--- src/rtl/cache_miss_handler_wb.sv ---
// Set-associative L1 miss handler: writes back a dirty victim, fetches the missing line
// beat by beat, merges write-miss data, then issues a single-cycle fill to the LRU way.
module cache_miss_handler_wb #(
    parameter int unsigned ADDR_W  = 32,
    parameter int unsigned DATA_W  = 32,
    parameter int unsigned WORDS   = 4,
    parameter int unsigned WAYS    = 4,
    parameter int unsigned INDEX_W = 8,
    localparam int unsigned BEAT_W = $clog2(WORDS),
    localparam int unsigned BYTE_W = $clog2(DATA_W / 8),
    localparam int unsigned OFF_W  = BEAT_W + BYTE_W,
    localparam int unsigned TAG_W  = ADDR_W - INDEX_W - OFF_W,
    localparam int unsigned WAY_W  = $clog2(WAYS),
    localparam int unsigned LINE_W = WORDS * DATA_W
) (
    input  logic                clk,
    input  logic                rst_n,
    input  logic                miss_vld,
    output logic                miss_rdy,
    input  logic                miss_is_wr,
    input  logic [ADDR_W-1:0]   miss_addr,
    input  logic [DATA_W-1:0]   miss_wr_data,
    input  logic [WAY_W-1:0]    lru_way,
    input  logic                victim_dirty,
    input  logic [TAG_W-1:0]    victim_tag,
    input  logic [LINE_W-1:0]   victim_data,
    output logic                l2_rd_req,
    input  logic                l2_rd_gnt,
    output logic [ADDR_W-1:0]   l2_rd_addr,
    input  logic [DATA_W-1:0]   l2_rd_data,
    output logic                l2_wr_req,
    input  logic                l2_wr_gnt,
    output logic [ADDR_W-1:0]   l2_wr_addr,
    output logic [DATA_W-1:0]   l2_wr_data,
    output logic                fill_vld,
    output logic [WAY_W-1:0]    fill_way,
    output logic [INDEX_W-1:0]  fill_index,
    output logic [TAG_W-1:0]    fill_tag,
    output logic [LINE_W-1:0]   fill_data,
    output logic                fill_dirty
);

    typedef enum logic [1:0] {StIdle, StEvict, StFetch, StFill} state_e;

    localparam logic [BEAT_W-1:0] LastBeat = BEAT_W'(WORDS - 1);
    localparam logic [BEAT_W-1:0] OneBeat  = BEAT_W'(1);

    state_e              state_q, state_d;
    logic [BEAT_W-1:0]   beat_q, beat_d;
    logic                is_wr_q, is_wr_d;
    logic [TAG_W-1:0]    tag_q, tag_d;
    logic [INDEX_W-1:0]  index_q, index_d;
    logic [BEAT_W-1:0]   woff_q, woff_d;
    logic [DATA_W-1:0]   wr_data_q, wr_data_d;
    logic [WAY_W-1:0]    way_q, way_d;
    logic [TAG_W-1:0]    vtag_q, vtag_d;
    logic [LINE_W-1:0]   vdata_q, vdata_d;
    logic [LINE_W-1:0]   line_q, line_d;

    always_ff @(posedge clk or negedge rst_n) begin
        if (!rst_n) begin
            state_q   <= StIdle;
            beat_q    <= '0;
            is_wr_q   <= 1'b0;
            tag_q     <= '0;
            index_q   <= '0;
            woff_q    <= '0;
            wr_data_q <= '0;
            way_q     <= '0;
            vtag_q    <= '0;
            vdata_q   <= '0;
            line_q    <= '0;
        end else begin
            state_q   <= state_d;
            beat_q    <= beat_d;
            is_wr_q   <= is_wr_d;
            tag_q     <= tag_d;
            index_q   <= index_d;
            woff_q    <= woff_d;
            wr_data_q <= wr_data_d;
            way_q     <= way_d;
            vtag_q    <= vtag_d;
            vdata_q   <= vdata_d;
            line_q    <= line_d;
        end
    end

    always_comb begin
        state_d   = state_q;
        beat_d    = beat_q;
        is_wr_d   = is_wr_q;
        tag_d     = tag_q;
        index_d   = index_q;
        woff_d    = woff_q;
        wr_data_d = wr_data_q;
        way_d     = way_q;
        vtag_d    = vtag_q;
        vdata_d   = vdata_q;
        line_d    = line_q;
        unique case (state_q)
            StIdle: begin
                if (miss_vld) begin
                    is_wr_d   = miss_is_wr;
                    tag_d     = miss_addr[ADDR_W-1 -: TAG_W];
                    index_d   = miss_addr[OFF_W +: INDEX_W];
                    woff_d    = miss_addr[BYTE_W +: BEAT_W];
                    wr_data_d = miss_wr_data;
                    way_d     = lru_way;
                    beat_d    = '0;
                    if (victim_dirty) begin
                        vtag_d  = victim_tag;
                        vdata_d = victim_data;
                        state_d = StEvict;
                    end else begin
                        state_d = StFetch;
                    end
                end
            end
            StEvict: begin
                if (l2_wr_gnt) begin
                    beat_d = beat_q + OneBeat;
                    if (beat_q == LastBeat) begin
                        beat_d  = '0;
                        state_d = StFetch;
                    end
                end
            end
            StFetch: begin
                if (l2_rd_gnt) begin
                    // Store data for a write miss overrides the L2 word it targets.
                    if (is_wr_q && (beat_q == woff_q)) begin
                        line_d[beat_q*DATA_W +: DATA_W] = wr_data_q;
                    end else begin
                        line_d[beat_q*DATA_W +: DATA_W] = l2_rd_data;
                    end
                    beat_d = beat_q + OneBeat;
                    if (beat_q == LastBeat) begin
                        beat_d  = '0;
                        state_d = StFill;
                    end
                end
            end
            StFill: begin
                beat_d  = '0;
                state_d = StIdle;
            end
            default: state_d = StIdle;
        endcase
    end

    assign miss_rdy   = (state_q == StIdle);
    assign l2_wr_req  = (state_q == StEvict);
    assign l2_rd_req  = (state_q == StFetch);
    assign fill_vld   = (state_q == StFill);

    assign l2_wr_addr = l2_wr_req ? {vtag_q, index_q, beat_q, {BYTE_W{1'b0}}} : '0;
    assign l2_wr_data = l2_wr_req ? vdata_q[beat_q*DATA_W +: DATA_W] : '0;
    assign l2_rd_addr = l2_rd_req ? {tag_q, index_q, beat_q, {BYTE_W{1'b0}}} : '0;

    assign fill_way   = way_q;
    assign fill_index = index_q;
    assign fill_tag   = tag_q;
    assign fill_data  = line_q;
    assign fill_dirty = is_wr_q;

endmodule
--- config.mk ---
export PLATFORM = asap7
export DESIGN_NAME = cache_miss_handler_wb
export DESIGN_NICKNAME = d
export VERILOG_FILES = /design/src/rtl/cache_miss_handler_wb.sv
export SDC_FILE = /design/constraint.sdc
export NUM_CORES = 1
export LEC_CHECK = 0
export BUFFER_PORTS_ARGS = -buffer_cell BUFx4_ASAP7_75t_R
export CAP_MARGIN = 20
export CORE_MARGIN = 1.5
export CORE_UTILIZATION = 30
export CORNER = BC
export CTS_CLUSTER_DIAMETER = 20
export DETAILED_ROUTE_END_ITERATION = 16
export PLACE_DENSITY_LB_ADDON = 0.1
export SYNTH_ARGS = -nofsm -noshare
export SYNTH_HDL_FRONTEND = slang
export SYNTH_SLANG_ARGS = --single-unit
--- constraint.sdc ---
# times in ps, capacitances in fF
create_clock -name clk -period 220 [get_ports clk]
set_input_delay 33 -clock clk [delete_from_list [all_inputs] [get_ports clk]]
set_output_delay 33 -clock clk [all_outputs]
set_load 1 [all_outputs]
==> run metrics, run 1 <==
sequential fraction of design power 0.321; vias in the first global route 19998; max-cap violation count 0; Fin Hold WS 4.57 ps; class of the worst hold path in2reg; M4 WL 777 µm; Final Net Count ~3500; I/O Pins a little over 500; Post-DP HPWL about 5600 µm; M2 Wirelength 3290 µm; Residual DRC 0; remaining antenna violation count 0; register area between 100 and 150 µm²; commonest non-fill, non-tap cell in the layout BUFx2; commonest non-fill, non-tap cells in the layout 596 x BUFx2, 427 x BUFx4, 345 x DFFASRHQNx1, 345 x TIEHIx1, 237 x NOR2x1; Critical Path End Type output pin; Root Buffer BUFx8; WS Path Type reg2out; area grow syn2layout 59.5%; routed vias/inst roughly 6.3; drt total wl 8500 µm; Period Utilization, post-route 1.26; Ys Warns 1; Comb pwr share 0.548; Starting DRT DRC Count about 460; gr usage total 0.0906; fin cells 3511; die width 31.7 µm; Avg Synthesized Cell Area approximately 0.14 µm²; share of layout cells above drive strength 1 0.499; ANT cells 0; Static Leak 242 nW; Num Clock Sinks between 300 and 400; Max H-tree Level 1; CP Data Required Time 187 ps; Cell variety after synth 27; clock network power share 0.130; Worst EP arrival 244 ps; Power Dens Cells 37300 nW/µm²; Sw Ratio 0.343; floorplan core area just over 800 µm²; area occupied by multi-input gates 97.4 µm²; crit start category register; Final GP Congestion 0.554; largest net degree at the start of global routing 57; first-pass GRT wire length between 10000 and 15000 µm; Sw Pwr 5.05 mW; CTS buffer count 21; Skew-Pair Late Insertion Delay about 70 ps; fmax 3.61 GHz; DR pass1 iterations 4; Port Buffer Count 505; run status finished, violations left; Yosys reg bits ~350; Seq/Total Area, Yosys 0.529; Initial Util 0.304; Place WS ~14 ps; setup violators final 355; Period minus WS final between 200 and 300 ps; die height between 30 and 40 µm; Placed Cells 2777; Max Slew Vio Count 0; Slew Limit Headroom 0.365; CTS tree done; Setup Skew ~7.3 ps; worst slew pin tran 203 ps; CTS max path bufs 3; total power ~15 mW; Hold Vio Cnt, Final 0; worst setup margin -56.7 ps; unrepaired setup endpoints after global routing yes; gr ovfl total 0; routed length per instance 2.42 µm; worst vdd ir 14.4 mV; M3 Wirelength 4000 µm; row count 105; die area between 1000 and 1500 µm²; final core occ 0.486; Fill cells 4237; Post-Syn Instances 1711; clock slew at reported path FFs 16 ps; CP Max Fanout 10; violated checks setup timing; vias post-DR 22078; Mapped Area 247 µm²; Pint 9.66 mW
-- layout make-up --
cell class / count / area share
repair buffers: 1284 / 0.316
multi-input cells: 1003 / 0.247
inverters: 231 / 0.0259
flip-flops and latches: 345 / 0.331
clock inverters: 6 / 0.00129
clock buffers: 30 / 0.0202
tie cells: 349 / 0.0387
well taps: 263 / 0.0194
-- power groups by stage --
stage          Clock (mW)  Combinational [mW]  Sequential [mW]
2_1_floorplan           0                4.28             4.61
3_3_place_gp            0                6.30             4.71
3_5_place_dp            0                6.31             4.71
4_1_cts              1.94                7.24             4.66
5_1_grt              2.02                8.43             4.78
6_report             1.92                8.07             4.72
-- Yosys cell counts, drive strengths merged --
library cell  instances  area (µm²)
OR3                   2       0.175
OA21                160        16.3
AO21                216        18.9
DFFASRHQN           345         131
XOR2                  2       0.321
AO32                 34        3.97
NAND2               195        17.1
BUF                 131        12.6
NAND3                 1       0.292
NOR2                270        23.6
TIELO                 1      0.0437
OA211                65        7.58
OAI21                 1       0.117
AOI22                 1       0.146
XNOR2                 3       0.481
AND2                  4       0.350
AO22                  1       0.131
AO221                 1       0.146
AND3                 42        3.79
INV                 231        10.1
TIEHI                 1      0.0437
OR4                   4       0.408
-- state kept, by name, summed over array words and instances, names as in the netlist --
name        count
wr_data_q      32
fill_index      8
fill_dirty      1
state_q         2
vdata_q       128
fill_way        2
beat_q          2
woff_q          2
fill_data     128
fill_tag       20
vtag_q         20
-- logic make-up (layout without fill, tap and decap cells) --
kind of cell | count (synthesis) | after routing | synth area share
simple gates | 518 | 519 | 0.185
compound gates | 479 | 479 | 0.191
buf+inv | 362 | 1551 | 0.0919
flops | 345 | 345 | 0.529
xor+xnor | 5 | 5 | 0.00324
other cells | 2 | 349 | 0.000354
-- path summary, 6_finish.rpt --
kind	startpoint	endpoint	slack (ps)	cells after the start
setup / recovery	beat_q[0]	l2_wr_data[0]	-57	6
hold / removal	victim_data[24]	vdata_q[24]	5	4
setup reg to reg	beat_q[0]	fill_data[41]	-32	8
hold reg to reg	fill_data[30]	fill_data[30]	48	2
max in group asynchronous	rst_n	vdata_q[99]	130	4
min in group asynchronous	rst_n	wr_data_q[30]	11	4
-- critical path, cell delays in order, from the launching register on --
cell,delay (ps)
DFFASRHQNx1,47
BUFx3,22
BUFx12f,16
BUFx4,24
OA211x2,24
OA21x2,18
BUFx4,19
-- routing by layer --
layer / track usage / part of all wire
M6: 0 / 0
M7: 0 / 0
M2: 0.211 / 0.39
M5: 0.0269 / 0.051
M4: 0.0266 / 0.091
M3: 0.179 / 0.47
-- through the flow --
stage,cell area [µm²],setup TNS [ps]
after floorplan,263,0
after global placement,318,0
after detailed placement,318,0
after CTS,374,-3682
after global routing,395,-9015
final,395,-6438
-- repair_timing --
action	in CTS	in global routing
pin swaps	57	126
endpoints found under the hold margin	365	64
endpoints found under the setup margin	96	302
hold buffers	568	58
resized for setup	116	264
setup buffers	18	43
gates cloned	7	41
(Power assumes the default switching activity.)
==> run 2, diff against run 1 <==
Settings changed: ABC_AREA set to 1.
==> run metrics, run 2 <==
vias post-DR 22005; Slew Limit Headroom 0.451; Ys Warns 1; Num Clock Sinks 345; Area after DPL 335 µm²; Worst EP arrival 237 ps; worst vdd ir ~14 mV; cell chain of the critical path BUFx3, INVx3, NOR2x2, BUFx6f, AO22x1, OA21x2, BUFx6f; Post-DP HPWL 5880 µm; CP Data Required Time around 190 ps; routed length per instance approximately 2.5 µm; Period Utilization, post-route 1.23; CTS tree done; Period minus WS final between 200 and 300 ps; M3 usage 0.184; I/O Pins 512; Yosys reg bits roughly 350; Post-Syn Instances 1784; setup violators final 345; Power Dens Cells 38000 nW/µm²; Buf/Inv on CP 4; Initial Util 0.303; gr ovfl total 0; Final GP Congestion between 0.5 and 0.6; Setup TNS -5419 ps; largest net degree at the start of global routing between 80 and 90; Mapped Area 260 µm²; class of the worst hold path in2reg; CP max stage delay around 46 ps; CTS max path bufs 3; Largest delay share family, worst path buffers and inverters; most numerous cell in the Yosys netlist DFFASRHQNx1; area leader, netlist DFFASRHQNx1; M4 usage 0.0279; busiest grt layer M2; Seq/Total Area, Yosys 0.502; Fin Hold WS 1.97 ps; Hold Vio Cnt, Final 0; Reg-to-Reg Start state_q[0]; largest cells by area after synthesis DFFASRHQNx1 50%, NOR2x1 8.8%, AOI21x1 5.8%, INVx1 5.5%, AO21x1 4.6%; Place WS 1.50 ps; top post-synthesis cells by count 345 x DFFASRHQNx1, 325 x INVx1, 263 x NOR2x1; max-cap violation count 0; post-synth top area share 0.502; Residual DRC 0; largest family of logic cells by synthesized area simple AND/OR/NAND/NOR gates; Static Leak 235 nW; Setup Skew 5.88 ps; Avg Synthesized Cell Area 0.146 µm²; adder and majority gate portion of the synthesized area 0; row count 108; crit start category register; vias in the first global route around 20000; ANT cells 0; violated checks setup timing; commonest non-fill, non-tap cells in the layout 498 x BUFx2, 412 x BUFx4, 345 x DFFASRHQNx1, 345 x TIEHIx1, 322 x INVx1; commonest non-fill, non-tap cell in the layout BUFx2; routed vias/inst 6.27; Skew-Pair Late Insertion Delay 72 ps; CTS buffer count 21; die width roughly 32 µm; Starting DRT DRC Count slightly below 400; unrepaired setup endpoints after global routing yes; total power roughly 16 mW; crit-path most repeated cell BUFx6f; Synth Flop Type DFFASRHQNx1; crit path from beat_q[0]; post-synthesis xor/xnor area fraction 0.000616; share of layout cells above drive strength 1 0.481; asr flop ratio synth 1.00; worst slew pin tran 176 ps; Final Cell Area 413 µm²; floorplan core area 858 µm²; drt total wl roughly 8600 µm; Max Slew Vio Count 0; Final Net Count 3476; Compound-Gate Fraction of Synth Area 0.196; worst setup margin -50.4 ps; fmax around 3.7 GHz; WS Path Type reg2out; M2 Use GR 0.209; Simple-Gate Fraction of Synth Area 0.200; Max H-tree Level 1; Critical Path End Type output pin; Root Buffer BUFx8; first-pass GRT wire length 11900 µm; Cell variety after synth 29; remaining antenna violation count 0; run status finished, violations left; die area 1050 µm²; gr usage total 0.0909; Port Buffer Count 505; DR pass1 iterations 3; CP Max Fanout 17; area grow syn2layout 58.7%; Hold Crit Start miss_wr_data[4]; clock slew at reported path FFs 14 ps; die height 32.5 µm; Worst path slowest cell DFFASRHQNx1
run 2: power breakdown:
part	leakage, nW	switching [mW]	internal, mW	total (mW)
logic	187	4.30	4.77	9.07
clock network	8.03	0.874	1.01	1.89
registers	40.0	0.726	4.01	4.73
run 2: what timing repair did:
| item | in CTS | in global routing |
|---|---|---|
| cloned | 12 | 37 |
| pin swaps | 76 | 77 |
| setup endpoints to repair | 97 | 361 |
| endpoints found under the hold margin | 364 | 5 |
| setup buffers | 27 | 45 |
| hold buffers | 502 | 5 |
| gates resized for setup | 296 | 244 |
run 2: area by class of cell:
cell class	instances	area (µm²)
Inverter	329	14.7
Clock buffer	31	7.92
Tie cell	349	15.3
Tap cell	271	7.90
Sequential cell	345	131
Fill cell	4450	445
Multi-Input combinational cell	978	111
Clock inverter	5	0.394
Timing Repair Buffer	1199	126
run 2: kinds of logic after synthesis:
kind of cell              count (synthesis)
and+or+nand+nor                         499
DFF                                     345
buffers and inverters                   459
other                                     2
xor gates and xnor gates                  1
AOI/OAI and AO/OA                       478
run 2: final timing paths:
check | endpoint | slack [ps] | cells past startpoint
max | l2_wr_data[20] | -50 | 7
min | wr_data_q[4] | 2 | 4
max reg2reg | vdata_q[77] | -24 | 12
min reg2reg | vdata_q[68] | 47 | 2
max in group asynchronous | fill_data[33] | 139 | 4
min in group asynchronous | fill_tag[5] | 14 | 4
run 2: per-stage QoR:
stage	cells	util
finish	3507	0.482
global route	3507	0.482
CTS	3439	0.457
detailed placement	2862	0.390
global placement	2862	0.390
floorplan	2131	-
run 2: metal layers:
layer  vias up  wire length (µm)
M7           -                 0
M6           0                 0
M5           0               402
M4         334               756
M3        1237              4140
M2       12320              3310
M1        8114                 -
run 2: worst min-delay path: stages:
cell and delay, ps:
BUFx2 10, BUFx4 17, BUFx2 13, AO21x1 14
==> run 3, diff against run 2 <==
Settings changed: CORE_UTILIZATION 30 to 40.
==> run metrics, run 3 (same netlist as run 2, synthesis figures left out) <==
I/O Pins 512; Final GP Congestion ~0.57; Root Buffer BUFx8; CP Max Fanout 9; commonest non-fill, non-tap cell in the layout BUFx2; floorplan core area 647 µm²; Reg-to-Reg Start state_q[0]; row count 94; routed length per instance approximately 2.3 µm; M2 Use GR 0.239; M3 Wirelength 3860 µm; fmax 3.69 GHz; Setup Skew between 6 and 7 ps; unrepaired setup endpoints after global routing yes; drt total wl 7870 µm; area occupied by multi-input gates 109 µm²; worst reg2reg path depth 10; area grow syn2layout 53.5%; fin cells 3402; setup violators final about 170; commonest non-fill, non-tap cells in the layout 445 x BUFx2, 434 x BUFx4, 345 x DFFASRHQNx1, 345 x TIEHIx1, 322 x INVx1; crit start category register; M3 usage 0.218; CTS tree done; Power Dens Cells about 38000 nW/µm²; Critical Path End Type output pin; Starting DRT DRC Count about 350; vias post-DR about 22000; Final Net Count 3406; Worst path slowest cell DFFASRHQNx1; hold path cells 4; ANT cells 0; Period Utilization, post-route 1.23; worst vdd ir 11.5 mV; largest net degree at the start of global routing 96; die area 813 µm²; Residual DRC 0; Skew-Pair Late Insertion Delay 69 ps; CTS buffer count 20; routed vias/inst 6.39; clock slew at reported path FFs ~16 ps; final core occ 0.618; cell chain of the critical path BUFx3, AND2x4, BUFx12f, AO22x1, OA21x2, BUFx4; CP max stage delay 43 ps; first-pass GRT wire length 11400 µm; DR pass1 iterations 3; worst slew pin tran 246 ps; WS Path Type reg2out; Slew Limit Headroom 0.230; Fill cells between 3000 and 4000; max-cap violation count 0; gr usage total 0.108; share of layout cells above drive strength 1 0.456; run status finished, violations left; Port Buffer Count 505; M4 usage 0.0380; Hold Vio Cnt, Final 0; CTS max path bufs 3; M2 Wirelength ~2700 µm; class of the worst hold path in2reg; Initial Util 0.403; remaining antenna violation count 0; gr ovfl total 0; Period minus WS final 271 ps; Num Clock Sinks 345; Hold Crit Start miss_addr[17]; Fin Hold WS 3.28 ps; Worst EP arrival 238 ps; flop-to-flop setup slack -7 ps; Largest delay share family, worst path buffers and inverters; vias in the first global route 20180; M4 WL between 900 and 1000 µm; CP Data Required Time 187 ps; Max H-tree Level 1; Buf/Inv on CP 3; reg2reg end vtag_q[11]; violated checks setup timing; die width roughly 29 µm; hold-critical path endpoint fill_tag[5]; register area 131 µm²; Static Leak approximately 220 nW; Max Slew Vio Count 0; worst setup margin -51.2 ps; Placed Cells 2840; Post-DP HPWL 5520 µm; die height 28.5 µm; busiest grt layer M2
-- run 3: cell count changes in the layout (fill, tap and decap cells not counted), sizes merged --
cell / previous run / this run
BUF: 1230 / 1156
AND3: 133 / 134
INV: 334 / 336
CKINVDC: 0 / 1
-- run 3: layer usage --
layer	vias to the layer above	share of wire
M7	-	0
M6	2	0
M5	2	0.051
M4	366	0.12
M3	1534	0.49
M2	11865	0.34
M1	7979	-
-- run 3: through the flow --
| stage | power, mW | setup slack (ps) | TNS (ps) | area, µm² |
|---|---|---|---|---|
| after floorplan | 9.53 | 37.8 | 0 | 276 |
| after global placement | 11.7 | 10.3 | 0 | 334 |
| after detailed placement | 11.7 | 9.37 | 0 | 334 |
| after CTS | 14.5 | -52.8 | -3502 | 386 |
| after global routing | 15.5 | -59.6 | -5167 | 400 |
| final | 15.0 | -51.2 | -3396 | 400 |
-- run 3: cell type report --
| cell class | instances | area share |
|---|---|---|
| Inverter | 329 | 0.0364 |
| Clock inverter | 8 | 0.00226 |
| Tie cell | 349 | 0.0382 |
| Timing Repair Buffer | 1129 | 0.289 |
| Sequential cell | 345 | 0.327 |
| Tap cell | 236 | 0.0172 |
| Multi-Input combinational cell | 979 | 0.272 |
| Clock buffer | 27 | 0.0185 |
-- run 3: power breakdown --
group	total, mW	leakage [nW]	switching, mW	internal (mW)
Clock	1.84	7.82	0.878	0.966
Combinational	8.48	176	4.12	4.35
Sequential	4.72	40.0	0.717	4.01
Total	15.0	224	5.72	9.33
-- run 3: worst max path at each step --
stage                     startpoint              to  slack [ps]  cells past startpoint
after floorplan            woff_q[1]  fill_data[117]          38                      8
after global placement     beat_q[1]  l2_wr_data[13]          10                      6
after detailed placement   beat_q[1]  l2_wr_data[31]           9                      6
after CTS                  beat_q[1]  l2_wr_data[28]         -53                      7
after global routing       beat_q[1]  l2_wr_data[18]         -60                      7
final                      beat_q[1]  l2_wr_data[29]         -51                      6
-- run 3: tightest hold or removal path, cell delays in order --
cell,delay (ps)
BUFx2,11
BUFx4,17
BUFx2,12
AO21x1,14
-- run 3: what timing repair did --
action / in CTS / in global routing
hold buffers: 439 / 6
gates resized for setup: 245 / 152
setup buffers: 27 / 22
pin swaps: 4 / 70
setup endpoints to repair: 96 / 354
gates cloned: 11 / 28
endpoints found under the hold margin: 359 / 10
